### src/rtl/fifo_write_arbiter.sv
// fifo_write_arbiter
// Round-robin arbiter that lets NUM_REQ packet sources share one FIFO write port.
// A granted packet is sent as one header word followed by the requester's body words.
// The arbiter holds the grant until the word marked last is written, or until
// MAX_LEN body words have been written without a last marker.
// fifo_enable, req_ack and fifo_data follow the inputs combinationally in the same
// cycle, so a word is consumed on the same edge that writes it into the FIFO.
module fifo_write_arbiter #(
    parameter int DATA_WIDTH = 8,
    parameter int NUM_REQ    = 4,
    parameter int MAX_LEN    = 64
) (
    input  logic                          clk_in,
    input  logic                          reset,
    input  logic [NUM_REQ-1:0]            req,
    input  logic [NUM_REQ*DATA_WIDTH-1:0] req_data,
    input  logic [NUM_REQ-1:0]            req_last,
    output logic [NUM_REQ-1:0]            req_ack,
    output logic [DATA_WIDTH-1:0]         fifo_data,
    output logic                          fifo_enable,
    input  logic                          fifo_full,
    output logic                          grant_valid,
    output logic [1:0]                    grant_id,
    output logic [15:0]                   pkt_count,
    output logic                          err_len
);

    typedef enum logic [1:0] {
        ST_IDLE   = 2'd0,
        ST_HEADER = 2'd1,
        ST_BODY   = 2'd2
    } state_t;

    // After reset the search starts one past the top requester, i.e. at requester 0.
    localparam logic [1:0] LAST_GRANT_RST = 2'(NUM_REQ - 1);
    // Body count value seen while the MAX_LEN-th body word is being written.
    localparam logic [8:0] BODY_LAST_CNT  = 9'(MAX_LEN - 1);

    state_t        state_q,      state_d;
    logic [1:0]    grant_q,      grant_d;
    logic [1:0]    last_grant_q, last_grant_d;
    logic [8:0]    body_cnt_q,   body_cnt_d;
    logic [15:0]   pkt_count_q,  pkt_count_d;
    logic          err_len_q,    err_len_d;

    logic                  req_g_s;
    logic                  last_g_s;
    logic [DATA_WIDTH-1:0] data_g_s;
    logic [DATA_WIDTH-1:0] header_s;

    // First requester with a word available, searching from one past the last grant.
    function automatic logic [1:0] rr_pick(input logic [NUM_REQ-1:0] r,
                                           input logic [1:0]         last);
        logic [1:0] pick;
        logic [1:0] idx;
        logic       found;
        pick  = 2'd0;
        found = 1'b0;
        for (int k = 1; k <= NUM_REQ; k++) begin
            idx = 2'((int'(last) + k) % NUM_REQ);
            if (!found && r[idx]) begin
                pick  = idx;
                found = 1'b1;
            end else begin
                pick  = pick;
            end
        end
        return pick;
    endfunction

    // Lane of the currently granted requester, plus the header word that names it.
    always_comb begin
        req_g_s  = req[grant_q];
        last_g_s = req_last[grant_q];
        data_g_s = req_data[int'(grant_q) * DATA_WIDTH +: DATA_WIDTH];
        header_s = {{(DATA_WIDTH-2){1'b1}}, grant_q};
    end

    // Next-state logic and same-cycle FIFO write / acknowledge outputs.
    always_comb begin
        state_d      = state_q;
        grant_d      = grant_q;
        last_grant_d = last_grant_q;
        body_cnt_d   = body_cnt_q;
        pkt_count_d  = pkt_count_q;
        err_len_d    = err_len_q;
        req_ack      = {NUM_REQ{1'b0}};
        fifo_enable  = 1'b0;
        fifo_data    = {DATA_WIDTH{1'b0}};
        grant_valid  = 1'b0;
        grant_id     = 2'd0;

        case (state_q)
            ST_IDLE: begin
                if (|req) begin
                    grant_d = rr_pick(req, last_grant_q);
                    state_d = ST_HEADER;
                end else begin
                    state_d = ST_IDLE;
                end
            end

            ST_HEADER: begin
                grant_valid = 1'b1;
                grant_id    = grant_q;
                if (!fifo_full) begin
                    fifo_enable = 1'b1;
                    fifo_data   = header_s;
                    body_cnt_d  = 9'd0;
                    state_d     = ST_BODY;
                end else begin
                    state_d = ST_HEADER;
                end
            end

            ST_BODY: begin
                grant_valid = 1'b1;
                grant_id    = grant_q;
                if (req_g_s && !fifo_full) begin
                    fifo_enable      = 1'b1;
                    fifo_data        = data_g_s;
                    req_ack[grant_q] = 1'b1;
                    body_cnt_d       = body_cnt_q + 9'd1;
                    if (last_g_s) begin
                        state_d      = ST_IDLE;
                        last_grant_d = grant_q;
                        pkt_count_d  = pkt_count_q + 16'd1;
                    end else if (body_cnt_q == BODY_LAST_CNT) begin
                        // Packet ran past MAX_LEN: drop the grant, count nothing.
                        err_len_d    = 1'b1;
                        state_d      = ST_IDLE;
                        last_grant_d = grant_q;
                    end else begin
                        state_d = ST_BODY;
                    end
                end else begin
                    // Bubble or backpressure: hold the word and the grant.
                    state_d = ST_BODY;
                end
            end

            default: begin
                state_d = ST_IDLE;
            end
        endcase

        // Reset abandons any packet at once: no write or ack on the reset cycle.
        if (reset) begin
            req_ack     = {NUM_REQ{1'b0}};
            fifo_enable = 1'b0;
            fifo_data   = {DATA_WIDTH{1'b0}};
            grant_valid = 1'b0;
            grant_id    = 2'd0;
        end else begin
            grant_valid = grant_valid;
        end
    end

    // State and counter registers with synchronous reset.
    always_ff @(posedge clk_in) begin
        if (reset) begin
            state_q      <= ST_IDLE;
            grant_q      <= 2'd0;
            last_grant_q <= LAST_GRANT_RST;
            body_cnt_q   <= 9'd0;
            pkt_count_q  <= 16'd0;
            err_len_q    <= 1'b0;
        end else begin
            state_q      <= state_d;
            grant_q      <= grant_d;
            last_grant_q <= last_grant_d;
            body_cnt_q   <= body_cnt_d;
            pkt_count_q  <= pkt_count_d;
            err_len_q    <= err_len_d;
        end
    end

    assign pkt_count = pkt_count_q;
    assign err_len   = err_len_q;

endmodule
### config.mk
export PLATFORM = asap7
export DESIGN_NAME = fifo_write_arbiter
export DESIGN_NICKNAME = d
export VERILOG_FILES = /design/src/rtl/fifo_write_arbiter.sv
export SDC_FILE = /design/constraint.sdc
export NUM_CORES = 1
export LEC_CHECK = 0
export ABC_AREA = 1
export BUFFER_PORTS_ARGS = -buffer_cell BUFx2_ASAP7_75t_R
export CAP_MARGIN = 20
export CORE_MARGIN = 1.5
export CORE_UTILIZATION = 55
export CORNER = BC
export CTS_CLUSTER_SIZE = 24
export DETAILED_ROUTE_END_ITERATION = 10
export PLACE_DENSITY = 0.82
export SYNTH_ARGS = -nofsm -noshare
export SYNTH_HDL_FRONTEND = slang
export SYNTH_SLANG_ARGS = --single-unit
export TNS_END_PERCENT = 10
### constraint.sdc
# times in ps, capacitances in fF
create_clock -name clk_in -period 250 [get_ports clk_in]
set_input_delay 25 -clock clk_in [delete_from_list [all_inputs] [get_ports clk_in]]
set_output_delay 25 -clock clk_in [all_outputs]
set_load 0.5 [all_outputs]
# --- Word-level counts from Yosys, hierarchy flattened ---
# Cells that the tools add are included.
totals:
  reg_bits: 32
  output_inout_bits: 33
  wordCells: 97
op_classes:
  addsub: 6
  order_cmp: 6
  eq_ne: 5
  n_shift: 1
  mux: 53
  n_bitwise: 1
  n_reduce_logical: 19
ops:
  columns: ["cell", "count"]
  rows:
  - ["32-bit by 6-bit indexed part select with 8-bit output", 1]
  - ["2-bit two-way mux", 12]
  - ["8-bit two-way mux", 3]
  - ["1-bit two-way mux", 22]
  - ["9-bit two-way mux", 2]
  - ["9-bit one-hot mux with 2 select lines", 1]
  - ["16-bit by 1-bit adder with 16-bit output (second input constant)", 1]
  - ["8-bit one-hot mux with 2 select lines", 1]
  - ["2-bit by 3-bit < comparator with 1-bit output (second input constant)", 5]
  - ["1-bit binary-select mux with 2-bit select", 6]
  - ["4-bit two-way mux", 3]
  - ["9-bit by 1-bit adder with 9-bit output (second input constant)", 1]
  - ["9-bit by 6-bit == test with 1-bit output (second input constant)", 1]
  - ["3-bit AND reduction", 3]
  - ["2-bit one-hot mux with 3 select lines", 1]
  - ["1-bit logical AND", 5]
  - ["2-bit by 1-bit adder with 2-bit output (second input constant)", 2]
  - ["2-bit adder (second input constant)", 2]
  - ["1-bit logical NOT", 4]
  - ["2-bit inequality test (second input constant)", 2]
  - ["4-bit AND reduction", 1]
  - ["2-bit nonzero test", 2]
  - ["4-bit OR reduction", 1]
  - ["1-bit demux with 2-bit select", 1]
  - ["8 further kinds", 8]

# --- Depth between registers and ports, before layout ---
# Gate-level depths: netlist of run 1.
depth:
  depth_word: 19
  ltp_mapped: 11

# --- Worst setup path after synthesis of run 1 ---
# Ideal clock, no wire load.
synth_path:
  path_kind: "register to output"
  start: "register grant_q[0]"
  end: "output fifo_data[2]"
  arrival_ps: 184.9
  required_time_ps: 225.0
  path_slack_ps: 40.1
  stages_incl_launch_ff: 9
  cell_sequence: "DFFHQNx1 -> NAND2x1 -> INVx2 -> AOI22x1 -> AOI21x1 -> AOI21x1 -> NOR2x2 -> INVx3 -> NOR2x1"
synth_via:
  elab_chain_len: 6
synth_rtl:
  columns: ["item", "line", "source"]
  rows:
  - ["start, declared", "40", "logic [1:0] grant_q, grant_d;"]
  - ["start signal, assigned", "170", "grant_q <= grant_d;"]
  - ["parallel branches: the longest is 3 deep, another holds 32-bit by 6-bit indexed part select with 8-bit output", null, null]
  - ["8-bit two-way mux (*)", "119", "if (req_g_s && !fifo_full) begin"]
  - ["8-bit one-hot mux with 2 select lines (*)", "93", "case (state_q)"]
  - ["8-bit two-way mux (*)", "148", "if (reset) begin"]
  - ["end, declared", "19", "output logic [DATA_WIDTH-1:0] fifo_data,"]
# Mark *: on every way between the ends. The select of a mux whose other input is x is not followed.

# --- Worst setup path after layout of run 1 ---
layout_path:
  start: "register grant_q[0]"
  end: "output fifo_data[0]"
layout_via:
  elab_chain_len: 6
layout_rtl:
  columns: ["item", "line"]
  rows:
  - ["parallel branches: the longest is 4 deep, another holds 32-bit by 6-bit indexed part select with 8-bit output", null]
  - ["8-bit one-hot mux with 2 select lines (*)", "93"]
  - ["8-bit two-way mux (*)", "148"]
# Marks and branches as above.

==> results of run 1 <==
sequential cells by signal, summed over array words and instances (netlist names):
| signal | cells |
|---|---|
| grant_q | 2 |
| last_grant_q | 2 |
| state_q | 2 |
| pkt_count | 16 |
| body_cnt_q | 9 |
| err_len | 1 |
power groups by stage:
stage	combinational, uW	sequential [uW]	clock (uW)
after global placement	151	212	0
after global routing	190	205	119
after detailed placement	152	213	0
after CTS	176	204	114
after floorplan	120	210	0
final	182	205	113
layout make-up:
cell class                 instances  area, sq um
clock buffer                       7        0.598
fill                             376         21.7
inverter                          58         2.65
multi-input combinational        256         27.4
sequential                        32         9.36
tap                               62         1.81
timing repair buffer              97         7.89
worst max-delay path by stage:
stage	endpoint	start	slack, ps	depth (start not counted)
after global placement	fifo_data[3]	grant_q[0]$_SDFFE_PP0P_	26	10
after detailed placement	fifo_data[4]	grant_q[0]$_SDFFE_PP0P_	22	10
after CTS	fifo_data[4]	grant_q[1]$_SDFFE_PP0P_	0.2	10
after floorplan	fifo_data[2]	grant_q[0]$_SDFFE_PP0P_	40	8
after global routing	fifo_data[4]	grant_q[0]$_SDFFE_PP0P_	-9	10
final	fifo_data[0]	grant_q[0]$_SDFFE_PP0P_	0.9	8
kinds of logic after synthesis:
logic type | share of synthesized area, %
buffers and inverters | 9.50
AND/OR/NAND/NOR | 38.6
flip-flops | 23.1
XOR/XNOR | 5.17
AO/OA/AOI/OAI | 23.6
repair_timing:
item / CTS / global route
setup endpoints to repair: 9 / 10
resized for setup: 9 / 9
setup buffers: 10 / 3
pin swaps: 7 / 6
hold endpoints to repair: 0 / 0
through the flow:
stage | area, sq um | power, uW
floorplan | 40.4 | 330
global placement | 47.2 | 364
detailed placement | 47.2 | 365
CTS | 49.2 | 494
global route | 49.7 | 514
finish | 49.7 | 499
layer usage:
layer	GRT usage, %	vias to the layer above
M1	-	1326
M2	16.0	1656
M3	15.4	172
M4	2.36	57
M5	3.29	0
M6	0	0
M7	0	-
cells in the final DEF (no fill, tap or decap):
master     n
AND4x1     3
INVx1     52
OAI21x1   15
INVx2      4
AND5x1     2
XOR2x2    13
AND2x2     3
NOR3x2     1
DFFHQNx2   2
OR4x1      2
AO221x1    2
NOR2x2     5
AO21x1     9
BUFx3     20
INVx3      2
NOR3x1     6
NAND3x1    6
AO22x1     8
OA21x2     9
AOI22x1    4
DFFHQNx1  30
BUFx2     74
NAND2x2    3
AOI21x1   33
OAI22x1    2
NAND2x1   76
AND3x1    12
BUFx4f     4
NOR2x1    42
BUFx6f     6
worst reg2reg max path, stage delays in order (launching register included):
cell	delay (ps)
DFFHQNx2	56
BUFx6f	20
NAND2x2	12
BUFx3	15
OAI22x1	8
NOR2x1	19
INVx1	18
NAND2x2	38
NAND2x1	18
AOI21x1	11
==> impl_metrics.py, run 1 <==
metrics = {
    "power_and_ir_drop": {
        "p_clk_share_pct": 22.5,
        "ir_drop_mv": 2.50,
        "share_seq_of_total_power_pct": 41.0,
        "power_switching_uw": 173,
        "power.internal_uw": 326,
        "power_density_nw_per_um2": 10000,
        "p_comb_share_pct": 36.5,
        "netSwitchingFraction_pct": 34.6,
        "p_leak_uw": 0.0311,
    },
    "synthesis": {
        "synth_top_area_cell": "DFFHQNx1",
        "synth_fp_nets": 402,
        "netlist.area_leader.share_pct": 23.1,
        "ys_warn_count": 1,
        "syn_inst": 359,
        "synth_ff_type": "DFFHQNx1",
        "syn_avg_cell_area_sq_um": 0.112,
        "netlist_area_sq_um": 40.4,
        "ys_types": 29,
        "yosysMostFrequentCell": "NAND2x1",
        "yosysSeqAreaShare_pct": 23.1,
        "ys_ff_latch": 32,
        "async_flop_share_pct": 0,
        "synthTopCellsByCount": "77 x NAND2x1, 52 x INVx1, 44 x NOR2x1",
        "ys_top_cells_by_area": "DFFHQNx1 23%, NAND2x1 17%, NOR2x1 9.5%, AOI21x1 9.5%, INVx1 5.6%",
    },
    "clock_network": {
        "numCtsBuffers": 5,
        "clockBufferDepth": 2,
        "insertion_delay_ps": 37,
        "ctsHoldBuffers": 0,
        "cts_tree": "done",
        "cts_sinks": 32,
        "cts-root-buf": "BUFx2",
        "clk_pin_slew_ps": 22,
        "htree_levels": 2,
    },
    "drt": {
        "drt-m2-wl_microns": 289,
        "wl_per_cell_microns": 1.59,
        "drcViolationCount": 0,
        "ant_nets": 0,
        "wl_m4_microns": 66,
        "routed_wl_microns": 816,
        "via_per_inst": 6.27,
        "drtPass1Iterations": 3,
        "m3WireLength_microns": 400,
        "drt_iter0_drc": 74,
        "highest_layer": "M5",
        "via_count": 3211,
    },
    "worst_setup_path": {
        "reg2reg_depth": 9,
        "r2r-end": "pkt_count[2]$_SDFFE_PP0P_",
        "end_kind": "output pin",
        "worstPathArrival_ps": 224,
        "critical_path.top_delay_family": "buffers and inverters",
        "crit_required_ps": 225,
        "max_stage_delay_ps": 56,
        "path_max_fanout": 9,
        "regToRegStartpoint": "grant_q[1]$_SDFFE_PP0P_",
        "crit_top_cell": "AO22x1",
        "crit_path_start_kind": "flop",
        "path_cells": "INVx3, NOR2x2, BUFx6f, BUFx3, AO22x1, OA21x2, AO22x1, BUFx2",
        "cp_slowest_cell": "DFFHQNx2",
        "ff2ff_setup_slack_ps": 26,
        "crit_type": "reg2out",
        "critPathBufInv": 4,
    },
    "finish": {
        "layout-drive-gt1-share_pct": 32.4,
        "final_cell_count_no_fill": 512,
        "post-route-util_pct": 69.6,
        "final_nets": 493,
        "areaGrowthSynthToFinish_pct": 23.1,
        "antenna_cells": 0,
    },
    "placement": {
        "hpwlAfterDp_microns": 658,
        "gp_congestion": 0.540,
        "preCtsSetupSlack_ps": 21.8,
        "dp_cells": 492,
        "io_buffers": 75,
    },
    "global_routing": {
        "grt_max_degree": 24,
        "grt_pass1_wl_microns": 1380,
        "track_usage_pct": 7.61,
        "overflow": 0,
        "grt_pass1_vias": 3125,
    },
    "worst_hold_path": {
        "min_from": "reset",
        "whs_path_depth": 3,
        "hold_class": "in2reg",
        "hold_end": "state_q[1]$_SDFF_PP0_",
    },
    "sta": {
        "finalSetupViolations": 0,
        "whs_ps": 9.35,
        "final.setup.worst_slack_ps": 0.911,
        "maxSlewHeadroom_pct": 76.1,
        "worstMarginPinSlew_ps": 76.5,
        "period_share_pct": 99.6,
        "timing_max_transition_violations_final": 0,
        "rsz0062_at_grt": "true",
        "min_period_ps": 249,
        "skew_ps": 2.78,
        "hold_viol": 0,
        "final.setup.tns_ps": 0,
        "max_freq_mhz": 4010,
    },
    "floorplan": {
        "num_rows": 31,
        "fp.dieH_microns": 11.6,
        "die_x_microns": 11.6,
        "initial_utilization_pct": 56.5,
        "fp.dieArea_sq_um": 134,
        "io_pins": 76,
        "core_area_sq_um": 71.4,
    },
    "run_status": {
        "status": "complete, no violations",
    },
    "run": {
        "max-cap-violations": 0,
    },
}
Power figures use the tool's default switching activity.
==> inputs of run 2 (changes only) <==
--- a/config.mk
+++ b/config.mk
@@ -13,6 +13,7 @@
 export CORNER = BC
 export CTS_CLUSTER_SIZE = 24
 export DETAILED_ROUTE_END_ITERATION = 10
+export GPL_TIMING_DRIVEN = 0
 export PLACE_DENSITY = 0.82
 export SYNTH_ARGS = -nofsm -noshare
 export SYNTH_HDL_FRONTEND = slang
==> run 2 against run 1 <==
  * The run now ends with negative setup slack unresolved
  * Highest routed layer unchanged
  * Critical endpoint unchanged
  * Clock-buffer cell count up 1
  * Routed wire length is 2.2% higher
  * Via count shrank 2.4%
  * Worst hold slack better by 1.6 ps
  * Sequential share of layout area about the same
  * Register-to-register slack worse by 5 ps
==> impl_metrics.py, run 2 (synthesis gave the netlist of run 1 again) <==
metrics = {
    "sta": {
        "timing_max_transition_violations_final": 0,
        "hold_viol": 0,
        "final.setup.tns_ps": -0.490,
        "period_share_pct": 100,
        "max_freq_mhz": 3990,
        "finalSetupViolations": 2,
        "skew_ps": 3.57,
        "maxSlewHeadroom_pct": 75.5,
        "final.setup.worst_slack_ps": -0.368,
        "worstMarginPinSlew_ps": 78.4,
        "min_period_ps": 250,
        "rsz0062_at_grt": "true",
    },
    "power_and_ir_drop": {
        "power_density_nw_per_um2": 10700,
        "ir_drop_mv": 3.24,
        "power.total_uw": 531,
        "p_leak_uw": 0.0310,
    },
    "floorplan": {
        "fp.dieH_microns": 11.6,
        "die_x_microns": 11.6,
        "core_area_sq_um": 71.4,
        "num_rows": 31,
        "io_pins": 76,
        "initial_utilization_pct": 56.5,
        "fp.dieArea_sq_um": 134,
    },
    "drt": {
        "drtPass1Iterations": 2,
        "ant_nets": 0,
        "drcViolationCount": 0,
        "routed_wl_microns": 834,
        "via_per_inst": 6.15,
        "via_count": 3135,
        "wl_per_cell_microns": 1.64,
        "drt_iter0_drc": 55,
    },
    "clock_network": {
        "cts_tree": "done",
        "cts_sinks": 32,
        "clk_pin_slew_ps": 22,
        "numCtsBuffers": 5,
        "cts-root-buf": "BUFx2",
        "ctsHoldBuffers": 0,
        "htree_levels": 2,
        "clockBufferDepth": 2,
        "insertion_delay_ps": 38,
    },
    "finish": {
        "antenna_cells": 0,
        "areaGrowthSynthToFinish_pct": 22.8,
        "post-route-util_pct": 69.4,
        "final_cell_count_no_fill": 510,
        "layout-drive-gt1-share_pct": 31.9,
        "largest_register_ffs": 16,
        "final_common_cell": "BUFx2",
        "final_nets": 490,
        "layout_common_cells": "79 x BUFx2, 76 x NAND2x1, 52 x INVx1, 42 x NOR2x1, 33 x AOI21x1",
    },
    "run_status": {
        "status": "complete, but fails checks",
        "violations": "negative setup slack",
    },
    "placement": {
        "io_buffers": 74,
        "gp_congestion": 0.553,
        "dp_cells": 495,
        "hpwlAfterDp_microns": 677,
    },
    "worst_setup_path": {
        "r2r-end": "pkt_count[8]$_SDFFE_PP0P_",
        "path_max_fanout": 9,
        "ff2ff_setup_slack_ps": 20,
        "crit_path_start_kind": "flop",
        "end_kind": "output pin",
        "worstPathArrival_ps": 225,
        "reg2reg_depth": 8,
        "crit_required_ps": 225,
        "crit_type": "reg2out",
        "regToRegStartpoint": "state_q[0]$_SDFF_PP0_",
    },
    "worst_hold_path": {
        "hold_end": "grant_q[1]$_SDFFE_PP0P_",
        "hold_class": "in2reg",
        "min_from": "reset",
        "whs_path_depth": 3,
    },
    "run": {
        "max-cap-violations": 0,
    },
    "global_routing": {
        "track_usage_pct": 7.68,
        "grt_max_degree": 12,
        "grt_pass1_vias": 3163,
        "overflow": 0,
        "grt_pass1_wl_microns": 1380,
    },
}
-- run 2: cell type report --
type | instances | area [sq um]
inverters | 58 | 2.67
well taps | 62 | 1.81
flip-flops and latches | 32 | 9.35
multi-input cells | 256 | 27.4
fillers | 408 | 21.8
plain buffers | 12 | 1.22
clock buffers | 8 | 0.948
repair buffers | 82 | 6.21
-- run 2: how the worst max path moves through the flow --
stage | from | to | cells past startpoint
floorplan | grant_q[0]$_SDFFE_PP0P_ | fifo_data[2] | 8
global placement | grant_q[0]$_SDFFE_PP0P_ | fifo_data[3] | 9
detailed placement | grant_q[0]$_SDFFE_PP0P_ | fifo_data[4] | 9
CTS | grant_q[0]$_SDFFE_PP0P_ | fifo_data[4] | 10
global route | grant_q[0]$_SDFFE_PP0P_ | fifo_data[3] | 10
finish | grant_q[0]$_SDFFE_PP0P_ | fifo_data[0] | 8
-- run 2: power by group --
part / switching, uW / internal, uW / total, uW
clock: 68.6 / 90.2 / 159
sequential: 5.41 / 198 / 203
combinational: 98.5 / 70.6 / 169
-- run 2: worst max-delay path, stage by stage (launching register included) --
cell      delay (ps)
DFFHQNx2          59
INVx3             15
NOR2x2            12
BUFx6f            14
BUFx4f            17
AO22x1            21
OA21x2            16
AO22x1            18
BUFx2             14
-- run 2: layer usage --
| metal | GRT usage, % | vias to the layer above | routed length, microns |
|---|---|---|---|
| M2 | 15.5 | 1617 | 304 |
| M5 | 3.14 | 0 | 56 |
| M4 | 2.13 | 57 | 56 |
| M3 | 16.4 | 140 | 416 |
| M7 | 0 | - | 0 |
| M1 | - | 1321 | - |
| M6 | 0 | 0 | 0 |
-- run 2: per-stage QoR --
step	cell area (sq um)	setup slack, ps	hold WS, ps
final	49.6	-0.368	11.0
after global routing	49.6	-9.78	10.6
after CTS	49.4	-2.12	10.3
after detailed placement	47.6	6.92	37.6
after global placement	47.6	7.71	37.4
after floorplan	40.4	40.1	35.3
-- run 2: what timing repair did --
action | CTS | global route
resized for setup | 14 | 3
pin swaps | 6 | 1
setup buffers | 7 | 1
endpoints found under the setup margin | 13 | 8
endpoints found under the hold margin | 0 | 0
